$ cat config.mk
export PLATFORM = ihp-sg13g2
export DESIGN_NAME = wave_pwm_dac
export DESIGN_NICKNAME = d
export VERILOG_FILES = /design/src/rtl/wave_pkg.sv /design/src/rtl/wave_pwm_core.sv /design/src/rtl/wave_pwm_dac.sv
export SDC_FILE = /design/constraint.sdc
export NUM_CORES = 1
export LEC_CHECK = 0
export BUFFER_PORTS_ARGS = -buffer_cell sg13g2_buf_2
export CAP_MARGIN = 20
export CORE_MARGIN = 20
export CORE_UTILIZATION = 30
export DETAILED_ROUTE_END_ITERATION = 10
export GPL_ROUTABILITY_DRIVEN = 0
export SLEW_MARGIN = 25
export SYNTH_ARGS = -nofsm -noshare
export SYNTH_HDL_FRONTEND = slang
export SYNTH_SLANG_ARGS = --single-unit
$ cat constraint.sdc
create_clock -name clk -period 1.66 [get_ports clk]
set_input_delay 0.249 -clock clk [delete_from_list [all_inputs] [get_ports clk]]
set_output_delay 0.249 -clock clk [all_outputs]
set_load 0.01 [all_outputs]
$ cat src/rtl/wave_pkg.sv
// Shared constants and types for the wave PWM DAC.
// Holds the default sample width and the sample type.
package wave_pkg;

  localparam int WAVE_WIDTH = 8;

  typedef logic [WAVE_WIDTH-1:0] sample_t;

endpackage

$ cat src/rtl/wave_pwm_core.sv
// PWM core: period counter, duty comparator, optional sigma-delta.
// Sigma-delta path is built only with WAVE_PWM_DAC_SD_EN defined.
module wave_pwm_core
  import wave_pkg::*;
#(
  parameter int WIDTH = WAVE_WIDTH
) (
  input  logic             clk,
  input  logic             rst,
  input  logic             ena,
`ifdef WAVE_PWM_DAC_SD_EN
  input  logic             sd_mode,
`endif
  input  logic [WIDTH-1:0] active,
  output logic             wrap,
  output logic             pwm_out,
  output logic             period_start
);

  localparam logic [WIDTH-1:0] CNT_MAX = '1;

  logic [WIDTH-1:0] cnt;
  logic             pwm_next;

  assign wrap = ena && (cnt == CNT_MAX);

`ifdef WAVE_PWM_DAC_SD_EN
  logic [WIDTH-1:0] acc;
  logic [WIDTH:0]   sum;
  logic             sd_q;

  assign sum = {1'b0, acc} + {1'b0, active};

  // Accumulator restarts from zero whenever the mode flips.
  always_ff @(posedge clk or posedge rst) begin
    if (rst) begin
      acc  <= '0;
      sd_q <= 1'b0;
    end else begin
      sd_q <= sd_mode;
      if (sd_mode != sd_q)
        acc <= '0;
      else if (ena && sd_mode)
        acc <= sum[WIDTH-1:0];
    end
  end

  // Carry out is the bitstream in sigma-delta mode.
  always_comb begin
    pwm_next = (cnt < active);
    if (sd_mode)
      pwm_next = sum[WIDTH];
  end
`else
  // Plain PWM compare.
  always_comb begin
    pwm_next = (cnt < active);
  end
`endif

  // Free-running period counter, frozen while disabled.
  always_ff @(posedge clk or posedge rst) begin
    if (rst)
      cnt <= '0;
    else if (ena)
      cnt <= cnt + WIDTH'(1);
  end

  // Registered output bit and period marker.
  always_ff @(posedge clk or posedge rst) begin
    if (rst) begin
      pwm_out      <= 1'b0;
      period_start <= 1'b0;
    end else begin
      period_start <= wrap;
      if (ena)
        pwm_out <= pwm_next;
    end
  end

endmodule

$ cat src/rtl/wave_pwm_dac.sv
// Wave PWM DAC top: sample handshake, hold/active duty, underrun.
// Define WAVE_PWM_DAC_SD_EN to add the sd_mode sigma-delta input.
module wave_pwm_dac
  import wave_pkg::*;
#(
  parameter int WIDTH = WAVE_WIDTH
) (
  input  logic             clk,
  input  logic             rst,
  input  logic             ena,
`ifdef WAVE_PWM_DAC_SD_EN
  input  logic             sd_mode,
`endif
  input  logic [WIDTH-1:0] sample_in,
  input  logic             sample_valid,
  output logic             sample_ready,
  output logic             pwm_out,
  output logic             period_start,
  output logic             underrun,
  input  logic             clr_underrun
);

  logic [WIDTH-1:0] hold;
  logic [WIDTH-1:0] active;
  logic             hold_full;
  logic             accept;
  logic             wrap;

  assign sample_ready = !hold_full;
  assign accept       = sample_valid && !hold_full;

  // Hold register feeds the active duty at each period boundary.
  always_ff @(posedge clk or posedge rst) begin
    if (rst) begin
      hold      <= '0;
      hold_full <= 1'b0;
      active    <= '0;
    end else if (wrap && hold_full) begin
      active    <= hold;
      hold_full <= 1'b0;
    end else if (accept) begin
      hold      <= sample_in;
      hold_full <= 1'b1;
    end
  end

  // Sticky underrun; a new underrun beats a clear.
  always_ff @(posedge clk or posedge rst) begin
    if (rst)
      underrun <= 1'b0;
    else if (wrap && !hold_full)
      underrun <= 1'b1;
    else if (clr_underrun)
      underrun <= 1'b0;
  end

  wave_pwm_core #(
    .WIDTH(WIDTH)
  ) u_core (
    .clk         (clk),
    .rst         (rst),
    .ena         (ena),
`ifdef WAVE_PWM_DAC_SD_EN
    .sd_mode     (sd_mode),
`endif
    .active      (active),
    .wrap        (wrap),
    .pwm_out     (pwm_out),
    .period_start(period_start)
  );

endmodule

# [After elaboration in Yosys (flattened, before gate mapping)]
# Index checks and enable logic that the tools add are counted.
[totals] regBits=28 inputBits=13 output_inout_bits=4 elab_cells=23
[classes] addsub=1 magnitude_cmp=1 eq_ne=1 muxes=4 bitwise_logic=1 reduce_logical=8
[op_table] op="$add A8 B1 Y8 const B" n=1
[op_table] op="$eq A8 B8 Y1 const B" n=1
[op_table] op="$lt A8 B8 Y1" n=1
[op_table] op="$logic_and A1 B1 Y1" n=4
[op_table] op="$mux W1" n=4
[op_table] op="$reduce_bool A2 Y1" n=2
[op_table] op="$reduce_and A2 Y1" n=1
[op_table] op="$logic_not A1 Y1" n=1
[op_table] op="$not A1 Y1" n=1

# [Depth between registers and ports, before layout]
# Gate-level depths: netlist (run 1).
[depth] word_depth=5 mapped_depth=6 mapped_depth_nobuf=6

# [Cells and area by module]
# From an unflattened synthesis (run 1), not the netlist that was laid out.
[hier_totals] hier_cells=98 hier_area_um2=2197.2
[modules_own_cells] module="wave_pwm_dac" n_inst=1 cells_each=43 area_per_inst_um2=1268.3 seq_area_each_um2=881.8
[modules_own_cells] module="wave_pwm_core" n_inst=1 cells_each=55 area_per_inst_um2=928.9 seq_area_each_um2=489.9

# [Worst setup path before layout (run 1)]
# OpenSTA, ideal clock, no wires.
[synth_timing] path_type="input to register" start="input ena" end="register active[6]" setup_time_ps=122 t_arrival_ps=1118 t_required_ps=1538 slack_ps=421 path_stages=6 n_path_buf=1 path_cell_list="nand3_1 > nor2_2 > nand4_1 > nor4_2 > buf_8 > mux2_1"
[synth_between] elab_chain_cells=2
[synth_lines] element="start: declaration" line_no="wave_pwm_dac.sv:10" source="input logic ena,"
[synth_lines] element="$logic_and A1 B1 Y1" line_no="wave_pwm_core.sv:25" source="assign wrap = ena && (cnt == CNT_MAX);"
[synth_lines] element="$logic_and A1 B1 Y1" line_no="wave_pwm_dac.sv:38" source="end else if (wrap && hold_full) begin"
[synth_lines] element="end signal: assignment" line_no="wave_pwm_dac.sv:39" source="active <= hold;"
[synth_lines] element="end: declaration" line_no="wave_pwm_dac.sv:24" source="logic [WIDTH-1:0] active;"
# No other way between the ends.
# A chain may end at the register's enable or synchronous reset.

# [Worst setup path after layout (run 1)]
[layout_timing] start="register u_core.cnt[1]" end="register active[0]"
[layout_between] elab_chain_cells=3
[layout_lines] element="start: declaration" line_no="wave_pwm_core.sv:22" source="logic [WIDTH-1:0] cnt;"
[layout_lines] element="start signal: assignment" line_no="wave_pwm_core.sv:66" source="cnt <= cnt + WIDTH'(1);"
[layout_lines] element="$eq A8 B8 Y1" line_no="wave_pwm_core.sv:25"
[layout_lines] element="$logic_and A1 B1 Y1" line_no="wave_pwm_core.sv:25"
[layout_lines] element="$logic_and A1 B1 Y1" line_no="wave_pwm_dac.sv:38"
# No other way between the ends.

==> impl_metrics.sql, run 1 <==
INSERT INTO impl_metrics (metric_group, metric, value, unit) VALUES
('finish', 'num-fill-cells', '431', ''),
('run_status', 'status', 'finished, final reports clean', ''),
('sta', 'finalHoldWorstSlack', '0.227', 'ns'),
('clock_tree', 'worst_skew_pair.late_latency', '0.19', 'ns'),
('pwr', 'cellLeakagePower', '280', 'nW'),
('sta', 'worstMarginPinSlew', '0.435', 'ns'),
('detailed_routing', 'drt_initial_violations', '21', ''),
('floorplanning', 'die_area', '0.0157', 'mm2'),
('yosys', 'synth_area', '0.00218', 'mm2'),
('detailed_routing', 'avg_wl_per_cell', '23.8', 'um'),
('flow_run', 'max-cap-violations', '0', ''),
('clock_tree', 'root_driver', 'sg13g2_buf_4', ''),
('yosys', 'syn-mean-instance-area', '23.0', 'um2'),
('sta', 'rsz0062_at_grt', 'no', ''),
('yosys', 'yosysUniqueCellTypes', '19', ''),
('sta', 'drv_fanout', '0', ''),
('yosys', 'yosys_warnings', '1', ''),
('yosys', 'post_synthesis_cells', '95', ''),
('critical_path', 'cp.required', '1.74', 'ns'),
('floorplanning', 'well_tap_count', '0', ''),
('global_route', 'grt_usage', '2.83', '%'),
('clock_tree', 'postCtsSetupBuffers', '0', ''),
('hold_path', 'hold_path_class', 'primary input to flip-flop', ''),
('critical_path', 'startpoint_type', 'flip-flop', ''),
('placed_design', 'placement.io_buffers', '16', ''),
('clock_tree', 'cts-buffers-inserted', '5', ''),
('detailed_routing', 'drt-pass1-iter-count', '3', ''),
('floorplanning', 'start_util', '32.3', '%'),
('critical_path', 'timing_worst_setup_path_type', 'flip-flop to flip-flop', ''),
('global_route', 'global_route_wire_length_before_repair', '4760', 'um'),
('critical_path', 'worst_ep_arrival_time', '1.45', 'ns'),
('clock_tree', 'h-tree-depth', '2', ''),
('critical_path', 'worst-path-max-fanout', '8', ''),
('floorplanning', 'core.rowCount', '21', ''),
('finish', 'areaGrowthSynthToFinish', '10.9', '%'),
('detailed_routing', 'metal3WireLength', '1290', 'um'),
('finish', 'drive_above_1_share', '19.0', '%'),
('yosys', 'yosys_reg_bits', '28', ''),
('detailed_routing', 'metal2_wire_length', '1590', 'um'),
('sta', 'timing_max_transition_violations_final', '0', ''),
('global_route', 'grt_remaining_overflow', '0', ''),
('clock_tree', 'clkSinkCount', '28', ''),
('detailed_routing', 'detailroute.via_count', '688', ''),
('yosys', 'seq_area_frac_synth', '62.9', '%'),
('global_route', 'antenna_violations_before_repair', '0', ''),
('detailed_routing', 'drc', '0', ''),
('sta', 'timing.setup.tns', '0', 'ns'),
('sta', 'min_period_over_period', '82.5', '%'),
('clock_tree', 'post_cts_hold_buffer_count', '0', ''),
('clock_tree', 'clkTransAtPathRegs', '0.05', 'ns'),
('floorplanning', 'floorplan.io_pins', '17', ''),
('finish', 'footprint_of_the_multi_input_gates', '753', 'um2'),
('clock_tree', 'cts_tree', 'done', ''),
('sta', 'setup-violations-final', '0', ''),
('pwr', 'powerDensity', '603', 'mW/mm2'),
('global_route', 'vias_in_the_first_global_route', '777', ''),
('finish', 'fin_nets', '136', ''),
('finish', 'register_area', '0.00137', 'mm2'),
('detailed_routing', 'wl', '2880', 'um'),
('clock_tree', 'cts.path.max_buffers', '2', ''),
('global_route', 'grt_max_degree', '9', ''),
('critical_path', 'nature_of_the_critical_path_endpoint', 'flip-flop', ''),
('floorplanning', 'floorplan_die_height', '125', 'um'),
('finish', 'fin_util', '35.9', '%'),
('finish', 'stdcell_area', '0.00242', 'mm2'),
('sta', 'period_minus_slack', '1.37', 'ns'),
('sta', 'fin_worst_skew', '0.00161', 'ns'),
('sta', 'hold_viol_final', '0', ''),
('detailed_routing', 'total_metal4_wirelength_after_detailed_routing', '9', 'um'),
('finish', 'antenna_cells', '0', ''),
('floorplanning', 'design.core.area', '0.00674', 'mm2'),
('detailed_routing', 'drtAntennaViolNets', '0', ''),
('floorplanning', 'die_x', '125', 'um'),
('sta', 'fmax', '730', 'MHz'),
('sta', 'worst_slew_margin_rel', '82.7', '%'),
('clock_tree', 'cts_resized', '0', ''),
('placed_design', 'dpl_cell_area', '0.00235', 'mm2'),
('pwr', 'irDropWorstVdd', '3350', 'uV'),
('placed_design', 'dp_hpwl', '2310', 'um'),
('yosys', 'postSynthNetCount', '108', ''),
('detailed_routing', 'avgViaCountPerCell', '5.69', '');
-- worst max-delay path: stages (launching register included) --
cell and delay, ns:
sg13g2_dfrbpq_1 0.23, sg13g2_nand3_1 0.15, sg13g2_nor2_2 0.12, sg13g2_nand4_1 0.18, sg13g2_nor4_2 0.14, sg13g2_buf_1 0.23
sg13g2_mux2_1 0.20
-- sequential cells by signal, indices dropped and copies added (netlist names) --
| signal | count |
|---|---|
| active | 8 |
| hold | 8 |
| u_core.cnt | 8 |
| hold_full | 1 |
| u_core.period_start | 1 |
| u_core.pwm_out | 1 |
| underrun | 1 |
-- metrics by stage --
step | cells | worst slack (ns) | power, W
after floorplan | 95 | 0.421 | 0.00119
after global placement | 116 | 0.203 | 0.00123
after detailed placement | 116 | 0.183 | 0.00123
after CTS | 121 | 0.273 | 0.00147
after global routing | 121 | 0.176 | 0.00152
final | 121 | 0.290 | 0.00146
-- final cells by class --
type	instances	area share, %
sequential	28	56.7
multi-input combinational	60	31.1
timing repair buffer	22	7.80
clock buffer	5	3.00
inverter	6	1.35
-- cell usage after synthesis, drive strengths merged --
cell | n | area (um2)
a21o | 2 | 25.4
a21oi | 2 | 18.1
a221oi | 2 | 29.0
buf | 1 | 23.6
dfrbpq | 28 | 1370
inv | 6 | 32.7
mux2 | 16 | 290
nand2 | 4 | 29.0
nand2b | 5 | 45.4
nand3 | 4 | 36.3
nand4 | 1 | 10.9
nor2 | 5 | 39.9
nor2b | 6 | 54.4
nor3 | 1 | 9.07
nor4 | 1 | 21.8
o21ai | 3 | 27.2
xnor2 | 6 | 87.1
xor2 | 2 | 29.0
-- power breakdown --
group / switching [W] / internal (W)
registers: 0.0000545 / 0.00102
logic: 0.0000599 / 0.0000817
clock network: 0.000130 / 0.000111
-- placed cells by master, fill, tap and decap left out, types with 5 or more instances in the layout --
master	netlist	final
sg13g2_buf_1	0	6
sg13g2_buf_2	0	16
sg13g2_buf_4	0	5
sg13g2_dfrbpq_1	28	28
sg13g2_inv_1	6	6
sg13g2_mux2_1	16	16
sg13g2_nand2b_1	5	5
sg13g2_nor2b_1	6	6
sg13g2_xnor2_1	6	6
-- worst paths after layout --
path	startpoint	endpoint	slack, ns	cells past startpoint
min in group asynchronous	rst	active[4]$_DFFE_PP0P_	0.36	2
max in group asynchronous	rst	hold[6]$_DFFE_PP0P_	0.92	4
hold reg to reg	u_core.cnt[2]$_DFFE_PP0P_	u_core.cnt[2]$_DFFE_PP0P_	0.28	1
hold / removal	ena	u_core.cnt[0]$_DFFE_PP0P_	0.23	2
setup / recovery	u_core.cnt[1]$_DFFE_PP0P_	active[0]$_DFFE_PP0P_	0.29	6
setup reg to reg	u_core.cnt[1]$_DFFE_PP0P_	active[0]$_DFFE_PP0P_	0.29	6
-- layer usage --
metal | vias up | GRT usage [%] | part of all wire (%)
Metal1 | 400 | - | -
Metal2 | 286 | 7.23 | 55
Metal3 | 2 | 4.45 | 45
Metal4 | 0 | 0 | 0.31
Metal5 | - | 0 | 0
-- logic make-up after synthesis --
family / synth area share [%]
AO/OA/AOI/OAI: 4.58
XOR/XNOR: 5.32
buffers and inverters: 2.58
flip-flops: 62.9
multiplexers: 13.3
AND/OR/NAND/NOR: 11.3
(Power assumes the default switching activity.)
==> run 2: changes to the inputs <==
Clock period 1.66 ns to 1.45 ns, I/O delays scaled along.
==> impl_metrics.sql, run 2 (synthesis gave the netlist of run 1 again) <==
INSERT INTO impl_metrics (metric_group, metric, value, unit) VALUES
('run_status', 'status', 'finished, final reports clean', ''),
('clock_tree', 'cts_resized', '0', ''),
('detailed_routing', 'wl', '2910', 'um'),
('detailed_routing', 'drtAntennaViolNets', '0', ''),
('critical_path', 'worst_ep_arrival_time', '1.40', 'ns'),
('critical_path', 'crit_slowest_cell', 'sg13g2_dfrbpq_1', ''),
('floorplanning', 'floorplan.io_pins', '17', ''),
('finish', 'fin_nets', '135', ''),
('sta', 'setup-violations-final', '0', ''),
('global_route', 'vias_in_the_first_global_route', '760', ''),
('sta', 'hold_viol_final', '0', ''),
('clock_tree', 'cts_tree', 'done', ''),
('critical_path', 'path_cells', 'nand3_1 -> nor2_2 -> nand4_1 -> nor4_2 -> buf_2 -> mux2_1', ''),
('critical_path', 'timing_worst_setup_path_type', 'flip-flop to flip-flop', ''),
('pwr', 'total_chip_power', '0.00167', 'W'),
('clock_tree', 'worst_skew_pair.late_latency', '0.19', 'ns'),
('finish', 'areaGrowthSynthToFinish', '10.6', '%'),
('sta', 'finalHoldWorstSlack', '0.202', 'ns'),
('hold_path', 'hold_path_class', 'primary input to flip-flop', ''),
('finish', 'drive_above_1_share', '20.0', '%'),
('finish', 'most_common_cell_after_layout_fill_and_taps_aside', 'sg13g2_dfrbpq_1', ''),
('pwr', 'powerDensity', '693', 'mW/mm2'),
('critical_path', 'critPathBufInv', '1', ''),
('sta', 'period_minus_slack', '1.32', 'ns'),
('finish', 'antenna_cells', '0', ''),
('sta', 'fmax', '757', 'MHz'),
('detailed_routing', 'avg_wl_per_cell', '24.3', 'um'),
('critical_path', 'crit_path_max_incr_delay', '0.23', 'ns'),
('placed_design', 'placement.io_buffers', '16', ''),
('sta', 'rsz0062_at_grt', 'no', ''),
('sta', 'worstMarginPinSlew', '0.435', 'ns'),
('pwr', 'irDropWorstVdd', '5100', 'uV'),
('floorplanning', 'die_area', '0.0157', 'mm2'),
('sta', 'timing_max_transition_violations_final', '0', ''),
('detailed_routing', 'drt_initial_violations', '23', ''),
('floorplanning', 'well_tap_count', '0', ''),
('detailed_routing', 'detailroute.via_count', '699', ''),
('floorplanning', 'die_x', '125', 'um'),
('global_route', 'antenna_violations_before_repair', '0', ''),
('detailed_routing', 'metal2_wire_length', '1590', 'um'),
('sta', 'drv_fanout', '0', ''),
('pwr', 'cellLeakagePower', '279', 'nW'),
('detailed_routing', 'total_metal4_wirelength_after_detailed_routing', '44', 'um'),
('critical_path', 'nature_of_the_critical_path_endpoint', 'flip-flop', ''),
('global_route', 'grt_usage', '2.83', '%'),
('clock_tree', 'clkTransAtPathRegs', '0.05', 'ns'),
('global_route', 'grt_remaining_overflow', '0', ''),
('detailed_routing', 'drc', '0', ''),
('critical_path', 'worst-path-max-fanout', '8', ''),
('floorplanning', 'design.core.area', '0.00674', 'mm2'),
('finish', 'final_cell_mix', 'sg13g2_dfrbpq_1 (28), sg13g2_buf_2 (17), sg13g2_mux2_1 (16)', ''),
('critical_path', 'cp.required', '1.53', 'ns'),
('detailed_routing', 'metal3WireLength', '1280', 'um'),
('floorplanning', 'core.rowCount', '21', ''),
('sta', 'worst_slew_margin_rel', '82.6', '%'),
('finish', 'reg_top3', 'active (8), hold (8), u_core.cnt (8)', ''),
('global_route', 'global_route_wire_length_before_repair', '4770', 'um'),
('clock_tree', 'postCtsSetupBuffers', '0', ''),
('clock_tree', 'h-tree-depth', '2', ''),
('clock_tree', 'cts.path.max_buffers', '2', ''),
('floorplanning', 'start_util', '32.3', '%'),
('floorplanning', 'floorplan_die_height', '125', 'um'),
('detailed_routing', 'avgViaCountPerCell', '5.83', ''),
('clock_tree', 'cts-buffers-inserted', '5', ''),
('placed_design', 'dp_hpwl', '2330', 'um'),
('critical_path', 'startpoint_type', 'flip-flop', ''),
('clock_tree', 'clkSinkCount', '28', ''),
('global_route', 'grt_max_degree', '9', ''),
('detailed_routing', 'drt-pass1-iter-count', '2', ''),
('critical_path', 'cp_top_family', 'simple AND/OR/NAND/NOR gates', ''),
('sta', 'fin_worst_skew', '0.00222', 'ns'),
('sta', 'min_period_over_period', '91.1', '%'),
('sta', 'timing.setup.tns', '0', 'ns'),
('flow_run', 'max-cap-violations', '0', ''),
('clock_tree', 'post_cts_hold_buffer_count', '0', ''),
('clock_tree', 'root_driver', 'sg13g2_buf_4', '');
run 2: cell count changes in the layout (fill, tap and decap cells not counted), sizes merged:
| cell | before | now |
|---|---|---|
| buf | 27 | 26 |
run 2: worst paths after layout:
| check | start | to | slack, ns | cells past startpoint |
|---|---|---|---|---|
| min in group asynchronous | rst | active[1]$_DFFE_PP0P_ | 0.34 | 2 |
| setup / recovery | u_core.cnt[1]$_DFFE_PP0P_ | active[0]$_DFFE_PP0P_ | 0.13 | 6 |
| hold / removal | ena | u_core.cnt[0]$_DFFE_PP0P_ | 0.20 | 2 |
| setup reg to reg | u_core.cnt[1]$_DFFE_PP0P_ | active[0]$_DFFE_PP0P_ | 0.13 | 6 |
| hold reg to reg | u_core.cnt[2]$_DFFE_PP0P_ | u_core.cnt[2]$_DFFE_PP0P_ | 0.29 | 1 |
| max in group asynchronous | rst | u_core.pwm_out$_DFFE_PP0P_ | 0.82 | 3 |
run 2: worst reg2reg max path, stage delays in order, from the launching register on:
cell and delay (ns):
sg13g2_dfrbpq_1 0.23, sg13g2_nand3_1 0.16, sg13g2_nor2_2 0.12, sg13g2_nand4_1 0.19
sg13g2_nor4_2 0.15, sg13g2_buf_2 0.18, sg13g2_mux2_1 0.18
run 2: final cells by class:
| type | instances | area, um2 |
|---|---|---|
| Sequential cell | 28 | 1370 |
| Timing Repair Buffer | 21 | 183 |
| Multi-Input combinational cell | 60 | 753 |
| Clock buffer | 5 | 72.6 |
| Inverter | 6 | 32.7 |
| Fill cell | 430 | 4330 |
run 2: layer usage:
metal | vias up | GRT usage (%) | share of wire, %
Metal5 | - | 0 | 0
Metal4 | 0 | 0 | 1.5
Metal3 | 4 | 4.72 | 44
Metal2 | 297 | 6.87 | 54
Metal1 | 398 | - | -
run 2: through the flow:
step	setup slack (ns)	instance area (um2)	util (%)	cells
after floorplan	0.233	2180	-	95
after global placement	0.103	2340	34.7	115
after detailed placement	0.0669	2340	34.7	115
after CTS	0.122	2410	35.8	120
after global routing	0.0416	2410	35.8	120
final	0.129	2410	35.8	120
run 2: where the power goes:
| part | total (W) | internal (W) | switching [W] |
|---|---|---|---|
| logic | 0.000162 | 0.0000931 | 0.0000691 |
| clock network | 0.000277 | 0.000127 | 0.000149 |
| registers | 0.00123 | 0.00117 | 0.0000636 |
